===== src/rtl/multiplier_tdm_if.sv =====
// Frame-level handshake and operand/result buses for the time-multiplexed multiplier.
// The requester drives start and both operand frames; the multiplier returns the result frame and status.
interface multiplier_tdm_if #(
   parameter int BITSIZE  = 16,
   parameter int CHANNELS = 4
);
   logic                         start;
   logic [CHANNELS*BITSIZE-1:0]  in1;
   logic [CHANNELS*BITSIZE-1:0]  in2;
   logic [CHANNELS*BITSIZE-1:0]  out;
   logic                         busy;
   logic                         done;

   modport master (output start, output in1, output in2, input out, input busy, input done);
   modport slave  (input start, input in1, input in2, output out, output busy, output done);
endinterface


===== src/rtl/multiplier_tdm.sv =====
// Multi-channel signed fixed-point multiplier: one shared pipelined multiplier walks a captured
// frame, scales/rounds/saturates each product and publishes the whole frame with a done pulse.
module multiplier_tdm #(
   parameter int BITSIZE  = 16,
   parameter int CHANNELS = 4,
   parameter int FRAC     = BITSIZE - 2,
   parameter int ROUND    = 1,
   parameter int SATURATE = 1
) (
   input  logic             clk,
   input  logic             rst,
   multiplier_tdm_if.slave  bus
);
   localparam int PW = 2 * BITSIZE;
   localparam int W  = PW + 1;
   localparam int IW = (CHANNELS > 1) ? $clog2(CHANNELS) : 1;

   localparam logic [1:0] S_IDLE  = 2'd0;
   localparam logic [1:0] S_MUL   = 2'd1;
   localparam logic [1:0] S_DRAIN = 2'd2;

   localparam logic signed [W-1:0] RND_K = (ROUND != 0) ? (W'(1) << (FRAC - 1)) : '0;
   localparam logic signed [W-1:0] SMAX  = {{(BITSIZE + 2){1'b0}}, {(BITSIZE - 1){1'b1}}};
   localparam logic signed [W-1:0] SMIN  = {{(BITSIZE + 2){1'b1}}, {(BITSIZE - 1){1'b0}}};

   generate
      if (CHANNELS < 1 || FRAC < 1 || FRAC > 2 * BITSIZE - 2) begin : g_bad_params
         $error("multiplier_tdm: illegal parameters CHANNELS=%0d FRAC=%0d", CHANNELS, FRAC);
      end
   endgenerate

   logic signed [BITSIZE-1:0]  a_reg [CHANNELS];
   logic signed [BITSIZE-1:0]  b_reg [CHANNELS];
   logic signed [BITSIZE-1:0]  shadow_reg [CHANNELS];
   logic [CHANNELS*BITSIZE-1:0] out_reg;
   logic signed [PW-1:0]       prod_reg;
   logic [IW-1:0]              idx_reg;
   logic [IW-1:0]              pidx_reg;
   logic                       pvalid_reg;
   logic [1:0]                 state_reg;
   logic                       busy_reg;
   logic                       done_reg;

   logic                       accept;
   logic                       last_issue;
   logic                       write_en;
   logic                       publish;
   logic signed [W-1:0]        rounded;
   logic signed [W-1:0]        shifted;
   logic signed [BITSIZE-1:0]  scaled;

   // busy drops as soon as the last channel is issued, so a start seen on the
   // drain edge chains the next frame without a bubble.
   assign accept     = bus.start && !busy_reg;
   assign last_issue = (idx_reg == IW'(CHANNELS - 1));
   assign write_en   = pvalid_reg && (state_reg == S_MUL || state_reg == S_DRAIN);
   assign publish    = (state_reg == S_DRAIN);

   always_comb begin
      rounded = {prod_reg[PW-1], prod_reg} + RND_K;
      shifted = rounded >>> FRAC;
      scaled  = shifted[BITSIZE-1:0];
      if (SATURATE != 0) begin
         if (shifted > SMAX) begin
            scaled = {1'b0, {(BITSIZE - 1){1'b1}}};
         end else if (shifted < SMIN) begin
            scaled = {1'b1, {(BITSIZE - 1){1'b0}}};
         end
      end
   end

   always_ff @(posedge clk or posedge rst) begin
      if (rst) begin
         state_reg  <= S_IDLE;
         idx_reg    <= '0;
         pidx_reg   <= '0;
         pvalid_reg <= 1'b0;
         prod_reg   <= '0;
         busy_reg   <= 1'b0;
         done_reg   <= 1'b0;
      end else begin
         done_reg <= 1'b0;
         case (state_reg)
            S_IDLE: begin
               if (accept) begin
                  state_reg  <= S_MUL;
                  idx_reg    <= '0;
                  busy_reg   <= 1'b1;
                  pvalid_reg <= 1'b0;
               end
            end
            S_MUL: begin
               prod_reg   <= a_reg[idx_reg] * b_reg[idx_reg];
               pidx_reg   <= idx_reg;
               pvalid_reg <= 1'b1;
               if (last_issue) begin
                  idx_reg   <= '0;
                  busy_reg  <= 1'b0;
                  state_reg <= S_DRAIN;
               end else begin
                  idx_reg <= idx_reg + IW'(1);
               end
            end
            S_DRAIN: begin
               done_reg   <= 1'b1;
               pvalid_reg <= 1'b0;
               if (accept) begin
                  state_reg <= S_MUL;
                  idx_reg   <= '0;
                  busy_reg  <= 1'b1;
               end else begin
                  state_reg <= S_IDLE;
               end
            end
            default: begin
               state_reg <= S_IDLE;
               busy_reg  <= 1'b0;
            end
         endcase
      end
   end

   genvar gi;
   generate
      for (gi = 0; gi < CHANNELS; gi++) begin : g_ch
         always_ff @(posedge clk or posedge rst) begin
            if (rst) begin
               a_reg[gi] <= '0;
               b_reg[gi] <= '0;
            end else if (accept) begin
               a_reg[gi] <= bus.in1[gi*BITSIZE +: BITSIZE];
               b_reg[gi] <= bus.in2[gi*BITSIZE +: BITSIZE];
            end
         end

         // The last channel is still in flight on the publish edge, so it bypasses the shadow.
         always_ff @(posedge clk or posedge rst) begin
            if (rst) begin
               shadow_reg[gi]                 <= '0;
               out_reg[gi*BITSIZE +: BITSIZE] <= '0;
            end else begin
               if (write_en && pidx_reg == IW'(gi)) begin
                  shadow_reg[gi] <= scaled;
               end
               if (publish) begin
                  out_reg[gi*BITSIZE +: BITSIZE] <= (pidx_reg == IW'(gi)) ? scaled : shadow_reg[gi];
               end
            end
         end
      end
   endgenerate

   assign bus.out  = out_reg;
   assign bus.busy = busy_reg;
   assign bus.done = done_reg;
endmodule


===== src/flat_wrapper.sv =====
// flat-port wrapper written by rule: the top's interface ports become plain ports
module multiplier_tdm_flat 
#(
   parameter int BITSIZE  = 16,
   parameter int CHANNELS = 4,
   parameter int FRAC     = BITSIZE - 2,
   parameter int ROUND    = 1,
   parameter int SATURATE = 1
)
  (clk, rst, bus_start, bus_in1, bus_in2, bus_out, bus_busy, bus_done);
  multiplier_tdm_if #(.BITSIZE(BITSIZE), .CHANNELS(CHANNELS)) bus_i ();
  input  logic clk;
  input  logic rst;
  input wire logic [$bits(bus_i.start)-1:0] bus_start;
  input wire logic [$bits(bus_i.in1)-1:0] bus_in1;
  input wire logic [$bits(bus_i.in2)-1:0] bus_in2;
  output wire logic [$bits(bus_i.out)-1:0] bus_out;
  output wire logic [$bits(bus_i.busy)-1:0] bus_busy;
  output wire logic [$bits(bus_i.done)-1:0] bus_done;
  assign bus_i.start = bus_start;
  assign bus_i.in1 = bus_in1;
  assign bus_i.in2 = bus_in2;
  assign bus_out = bus_i.out;
  assign bus_busy = bus_i.busy;
  assign bus_done = bus_i.done;
  multiplier_tdm #(.BITSIZE(BITSIZE), .CHANNELS(CHANNELS), .FRAC(FRAC), .ROUND(ROUND), .SATURATE(SATURATE)) u_core (.clk(clk), .rst(rst), .bus(bus_i));
endmodule

===== config.mk =====
export PLATFORM = ihp-sg13g2
export DESIGN_NAME = multiplier_tdm_flat
export DESIGN_NICKNAME = d
export VERILOG_FILES = /design/src/rtl/multiplier_tdm_if.sv /design/src/rtl/multiplier_tdm.sv /design/src/flat_wrapper.sv
export SDC_FILE = /design/constraint.sdc
export NUM_CORES = 1
export LEC_CHECK = 0
export BUFFER_PORTS_ARGS = -buffer_cell sg13g2_buf_2
export CAP_MARGIN = 20
export CORE_MARGIN = 20
export CORE_UTILIZATION = 60
export CTS_CLUSTER_DIAMETER = 50
export DETAILED_ROUTE_END_ITERATION = 16
export PLACE_DENSITY = 0.8
export SLEW_MARGIN = 40
export SYNTH_ARGS = -nofsm -noshare
export SYNTH_HDL_FRONTEND = slang
export SYNTH_SLANG_ARGS = --single-unit

===== constraint.sdc =====
create_clock -name clk -period 9.8 [get_ports clk]
set_input_delay 2.94 -clock clk [delete_from_list [all_inputs] [get_ports clk]]
set_output_delay 2.94 -clock clk [all_outputs]
set_load 0.1 [all_outputs]

# --- Word-level counts from Yosys, hierarchy flattened ---
# Index checks and enable logic that the tools add are counted.
# Widths: inputs -> output; s select.
totals:
  ff_bits: 297
  input_bits: 131
  output_inout_bits: 66
  wordCells: 81
classes:
  n_addsub: 2
  mul: 1
  n_lt_le_gt_ge: 3
  eq_ne: 9
  muxes: 25
  bitwise_logic: 1
  n_reduce_logical: 17
op_table:
  columns: ["cell", "n"]
  rows:
  - ["$mux 16", 10]
  - ["$bmux 16 s2", 2]
  - ["$add 32x15->33 const B", 1]
  - ["$mul 16x16->32", 1]
  - ["$gt 19x16->1 const B", 1]
  - ["$lt 19x16->1 const B", 1]
  - ["$eq 2x2->1 const B", 4]
  - ["$mux 2", 4]
  - ["$reduce_and 2->1", 4]
  - ["$logic_and 1x1->1", 6]
  - ["$ne 2x1->1 const B", 3]
  - ["$pmux 2 s3", 1]
  - ["$mux 1", 5]
  - ["$eq 2x1->1 const B", 2]
  - ["$logic_not 2->1", 2]
  - ["$pmux 2 s2", 1]
  - ["$ge 3x3->1 const B", 1]
  - ["$not 2->3", 1]
  - ["$pmux 1 s3", 1]
  - ["$reduce_bool 3->1", 1]
  - ["$add 2x1->2 const B", 1]
  - ["$pmux 1 s2", 1]
  - ["$reduce_bool 2->1", 1]
  - ["$reduce_or 2->1", 1]
  - ["other kinds (2)", 2]

# --- Logic depth before layout (Yosys ltp) ---
logic_depth:
  ltp_word: 5
  mapped_depth: 33
  ltp_nobuf: 24

# --- Least setup slack after synthesis ---
# OpenSTA, ideal clock, no wires.
synth_timing:
  path_type: "input -> register"
  startpoint: "input port bus_start"
  endpoint: "register u_core.a_reg[32] in the netlist's numbering"
  setup_time_ns: 0.122
  arrival_time_ns: 3.793
  required_ns: 9.678
  setup_slack_ns: 5.886
  path_stages: 6
  path_buffers: 3
  path_cell_list: "inv_1 > nor2_1 > buf_1 > buf_1 > buf_1 > mux2_1"
synth_via:
  elab_chain_len: 1
synth_lines:
  columns: ["item", "line_no", "text"]
  rows:
  - ["from (decl)", "flat_wrapper.sv:14", "input wire logic [$bits(bus_i.start)-1:0] bus_start;"]
  - ["$logic_and 1x1->1", "multiplier_tdm.sv:54", "assign accept = bus.start && !busy_reg;"]
  - ["to (signal, indexed assignment)", "multiplier_tdm.sv:131", "a_reg[gi] <= bus.in1[gi*BITSIZE +: BITSIZE];"]
  - ["to (decl)", "multiplier_tdm.sv:32", "logic signed [BITSIZE-1:0] a_reg [CHANNELS];"]
# No other way between the ends.
# A chain may end at the register's enable or synchronous reset.

# --- Final worst setup path ---
layout_timing:
  startpoint: "register u_core.idx_reg[1]"
  endpoint: "register u_core.prod_reg[30]"
layout_via:
  elab_chain_len: 5
  elab_cells_between_ends: 8
  classes_between: "mul: 1; mux: 6; bitwise: 1"
layout_lines:
  columns: ["item", "line_no", "text"]
  rows:
  - ["from (decl)", "multiplier_tdm.sv:37", "logic [IW-1:0] idx_reg;"]
  - ["from (signal assigned)", "multiplier_tdm.sv:101", "idx_reg <= idx_reg + IW'(1);"]
  - ["$not 2->3 (not written as such) (*)", "multiplier_tdm.sv:93", "prod_reg <= a_reg[idx_reg] * b_reg[idx_reg];"]
  - ["$bmux 16 s2", "multiplier_tdm.sv:93", null]
  - ["$mux 16 (not written as such) (2 in a row)", "multiplier_tdm.sv:93", null]
  - ["$mul 16x16->32 (*)", "multiplier_tdm.sv:93", null]
  - ["to (signal assigned)", "multiplier_tdm.sv:93", null]
  - ["to (decl)", "multiplier_tdm.sv:36", "logic signed [PW-1:0] prod_reg;"]
# Every way passes the cells marked *; elsewhere a longest branch is shown, timed or not. The select of a mux whose other input is x is not followed.

==> summary.txt <==
Outcome
  – Status: complete, no violations

Global routing
  – Antenna violations before repair: 0
  – First-pass GRT wire length: 152,000 um
  – Total track usage: about an eighth
  – Number of global-route vias before repair: 23.4k
  – Gr ovfl total: 0
  – Pin count of the biggest net entering global routing: 9

Setup path
  – Startpoint types: flip-flop
  – Arr. time, crit path: approximately 6 ns
  – Reg2reg setup slack: 3.92 ns
  – Capturing point of the worst reg2reg path: u_core.prod_reg[30]$_DFFE_PP0P_
  – Cell family with most CP delay: compound AO/OA/AOI/OAI gates
  – Crit Path Class: reg -> reg
  – Worst Path Required: between 9 and 10 ns
  – Slowest cell on the critical path: mux4_1
  – Crit Path Max Fanout: 7
  – Crit. End Element: flip-flop
  – CP Buf/Inv Count: 3
  – Max incr delay on CP: around 0.36 ns
  – RR Startpoint: u_core.idx_reg[1]$_DFFE_PP0P_
  – Worst R2R Path Depth: 27

Worst hold path
  – Hold endpoint: u_core.bus.out[40]$_DFFE_PP0P_
  – Hold crit path type: reg -> reg
  – Critical hold path startpoint: u_core.bus.out[40]$_DFFE_PP0P_
  – Hold Path Depth: 2

Place
  – HPWL after DPL: 79,700 um
  – Port Buf Inserts: 196
  – Routability cong.: 0.597

Finish
  – Most common cell after layout, fill and taps aside: nand2_1
  – Commonest non-fill, non-tap cells in the layout: nand2_1, o21ai_1, xnor2_1, buf_1, dfrbpq_1
  – Layout area overhead: 5.54%
  – Final core utilization: 64.8%
  – Layout cell share with drive strength beyond 1: between 7 and 8%
  – Fill count: 3,848
  – Post-layout nets: 3,794
  – Ant. Diodes: 0

Synthesis
  – Yosys top cell area share: 29.2%
  – Synthesized net count: 3,600
  – Sequential fraction of the synthesis area: 29.2%
  – Netlist cell types: 39
  – Leading area contributor after synthesis: dfrbpq_1
  – Synthesized flop and latch total: 284
  – Mapped cell area: 0.0477 mm2
  – Yosys warns: 1
  – Top cells by area, synth: dfrbpq_1, xnor2_1, nand2_1
  – Synthesized area per cell: 13.7 um2
  – Main flop type after synthesis: dfrbpq_1
  – Post-Synthesis Cells: about 3.5k

Drt
  – Starting DRT DRC Count: 1,525
  – Drt pass-1 iters: 7
  – Vias per inst: 6.70
  – DR vias: 24.6k
  – Final WL: 97,900 um
  – Post-DRT Antenna Nets: 0
  – Routed len/inst: approximately 27 um
  – DRC: 0

Floorplanning
  – Die area: 0.104 mm2
  – Die width: ~320 um
  – Initial Util: a little over 60%
  – CORE AREA: about 0.078 mm2
  – Die height: 322 um
  – I/O pins: 197
  – Std-Cell Rows: 73
  – N_taps: 0

Timing
  – Min cycle time layout: 5.88 ns
  – Clk_skew: between 0.01 and 0.015 ns
  – Worst slew pin tran: 0.581 ns
  – Final period util: approximately three fifths
  – Setup violations, final: 0
  – Pins over their slew limit: 0
  – Hold Fails Final Rpt: 0
  – Fmax: approximately 170 MHz
  – Unrepaired setup endpoints after global routing: false
  – Max-fanout violation count: 0
  – Slew HR: 76.8%
  – Setup TNS: 0 ns

Clock network
  – H-Tree Depth: 3
  – Root buf cell: buf_16
  – Clock Latency Late Sink: ~0.28 ns
  – Cts hold-fix bufs: 0
  – CTS max path bufs: 3
  – # clock sinks: about 280
  – Clk slew on worst S/H paths: 0.03 ns
  – CTS tree: built
  – Post-CTS sizing: 0
  – CTS buffer count: 47
  – Post-CTS setup buffer count: 0

Run
  – MaxCap Viol Count: 0
[kinds of logic (layout without fill, tap and decap cells)]
kind of cell | after synthesis | count (layout) | share of synthesized area, %
AO/OA/AOI/OAI | 798 | 798 | 16.5
flip-flops | 284 | 284 | 29.2
buffers and inverters | 405 | 608 | 8.28
XOR/XNOR | 512 | 512 | 15.6
multiplexers | 183 | 183 | 8.26
AND/OR/NAND/NOR | 1287 | 1287 | 22.2
[how the worst max path moves through the flow]
stage	start	to	cells after the start	slack, ns
after CTS	u_core.idx_reg[1]$_DFFE_PP0P_	u_core.prod_reg[30]$_DFFE_PP0P_	27	4.00
after floorplan	rst	u_core.a_reg[0]$_DFFE_PP0P_	1	1.86
after global routing	u_core.idx_reg[1]$_DFFE_PP0P_	u_core.prod_reg[31]$_DFFE_PP0P_	27	3.52
after detailed placement	u_core.idx_reg[1]$_DFFE_PP0P_	u_core.prod_reg[30]$_DFFE_PP0P_	27	4.06
final	u_core.idx_reg[1]$_DFFE_PP0P_	u_core.prod_reg[30]$_DFFE_PP0P_	27	3.92
after global placement	u_core.idx_reg[1]$_DFFE_PP0P_	u_core.prod_reg[31]$_DFFE_PP0P_	27	4.20
[tightest hold or removal path, delay by kind of cell, from the launching register on]
family          cells  cell delay, ns
flops               1            0.17
simple gates        1            0.04
compound gates      1            0.04
[cell type report]
| cell class | count | area (um2) | share of cell area [%] |
|---|---|---|---|
| Inverter | 69 | 376 | 0.746 |
| Sequential cell | 284 | 13900 | 27.6 |
| Multi-Input combinational cell | 2780 | 29800 | 59.3 |
| Clock inverter | 6 | 32.7 | 0.0649 |
| Timing Repair Buffer | 481 | 3850 | 7.64 |
| Clock buffer | 52 | 2340 | 4.64 |
[routing by layer]
| layer | wire, um | global-route usage, % | part of all wire [%] |
|---|---|---|---|
| Metal4 | 6380 | 0.851 | 6.5 |
| Metal2 | 50500 | 30.3 | 52 |
| Metal3 | 40800 | 18.0 | 42 |
| Metal5 | 159 | 0 | 0.16 |
[synthesized netlist by cell type, types with 31 or more instances]
cell / number
nand3_1: 74
a21oi_1: 207
nor3_1: 54
mux2_1: 152
nand2b_1: 56
xnor2_1: 389
buf_2: 60
mux4_1: 31
a21o_1: 84
nor2_1: 221
and2_1: 54
or2_1: 46
o21ai_1: 402
xor2_1: 123
dfrbpq_1: 284
buf_1: 205
nand2_1: 603
a22oi_1: 68
buf_8: 36
inv_1: 69
nand4_1: 59
nor2b_1: 40
a221oi_1: 31
[through the flow]
stage	cell area, um2	cells	setup slack [ns]	hold WS, ns
2_1_floorplan	47700	3469	1.86	0.263
3_3_place_gp	48000	3614	4.20	0.272
3_5_place_dp	48000	3614	4.06	0.276
4_1_cts	50300	3672	4.00	0.283
5_1_grt	50300	3672	3.52	0.294
6_report	50300	3672	3.92	0.280
Power is not shown: default switching activity piles up to over one toggle a cycle in this logic, so the estimate is an artifact.
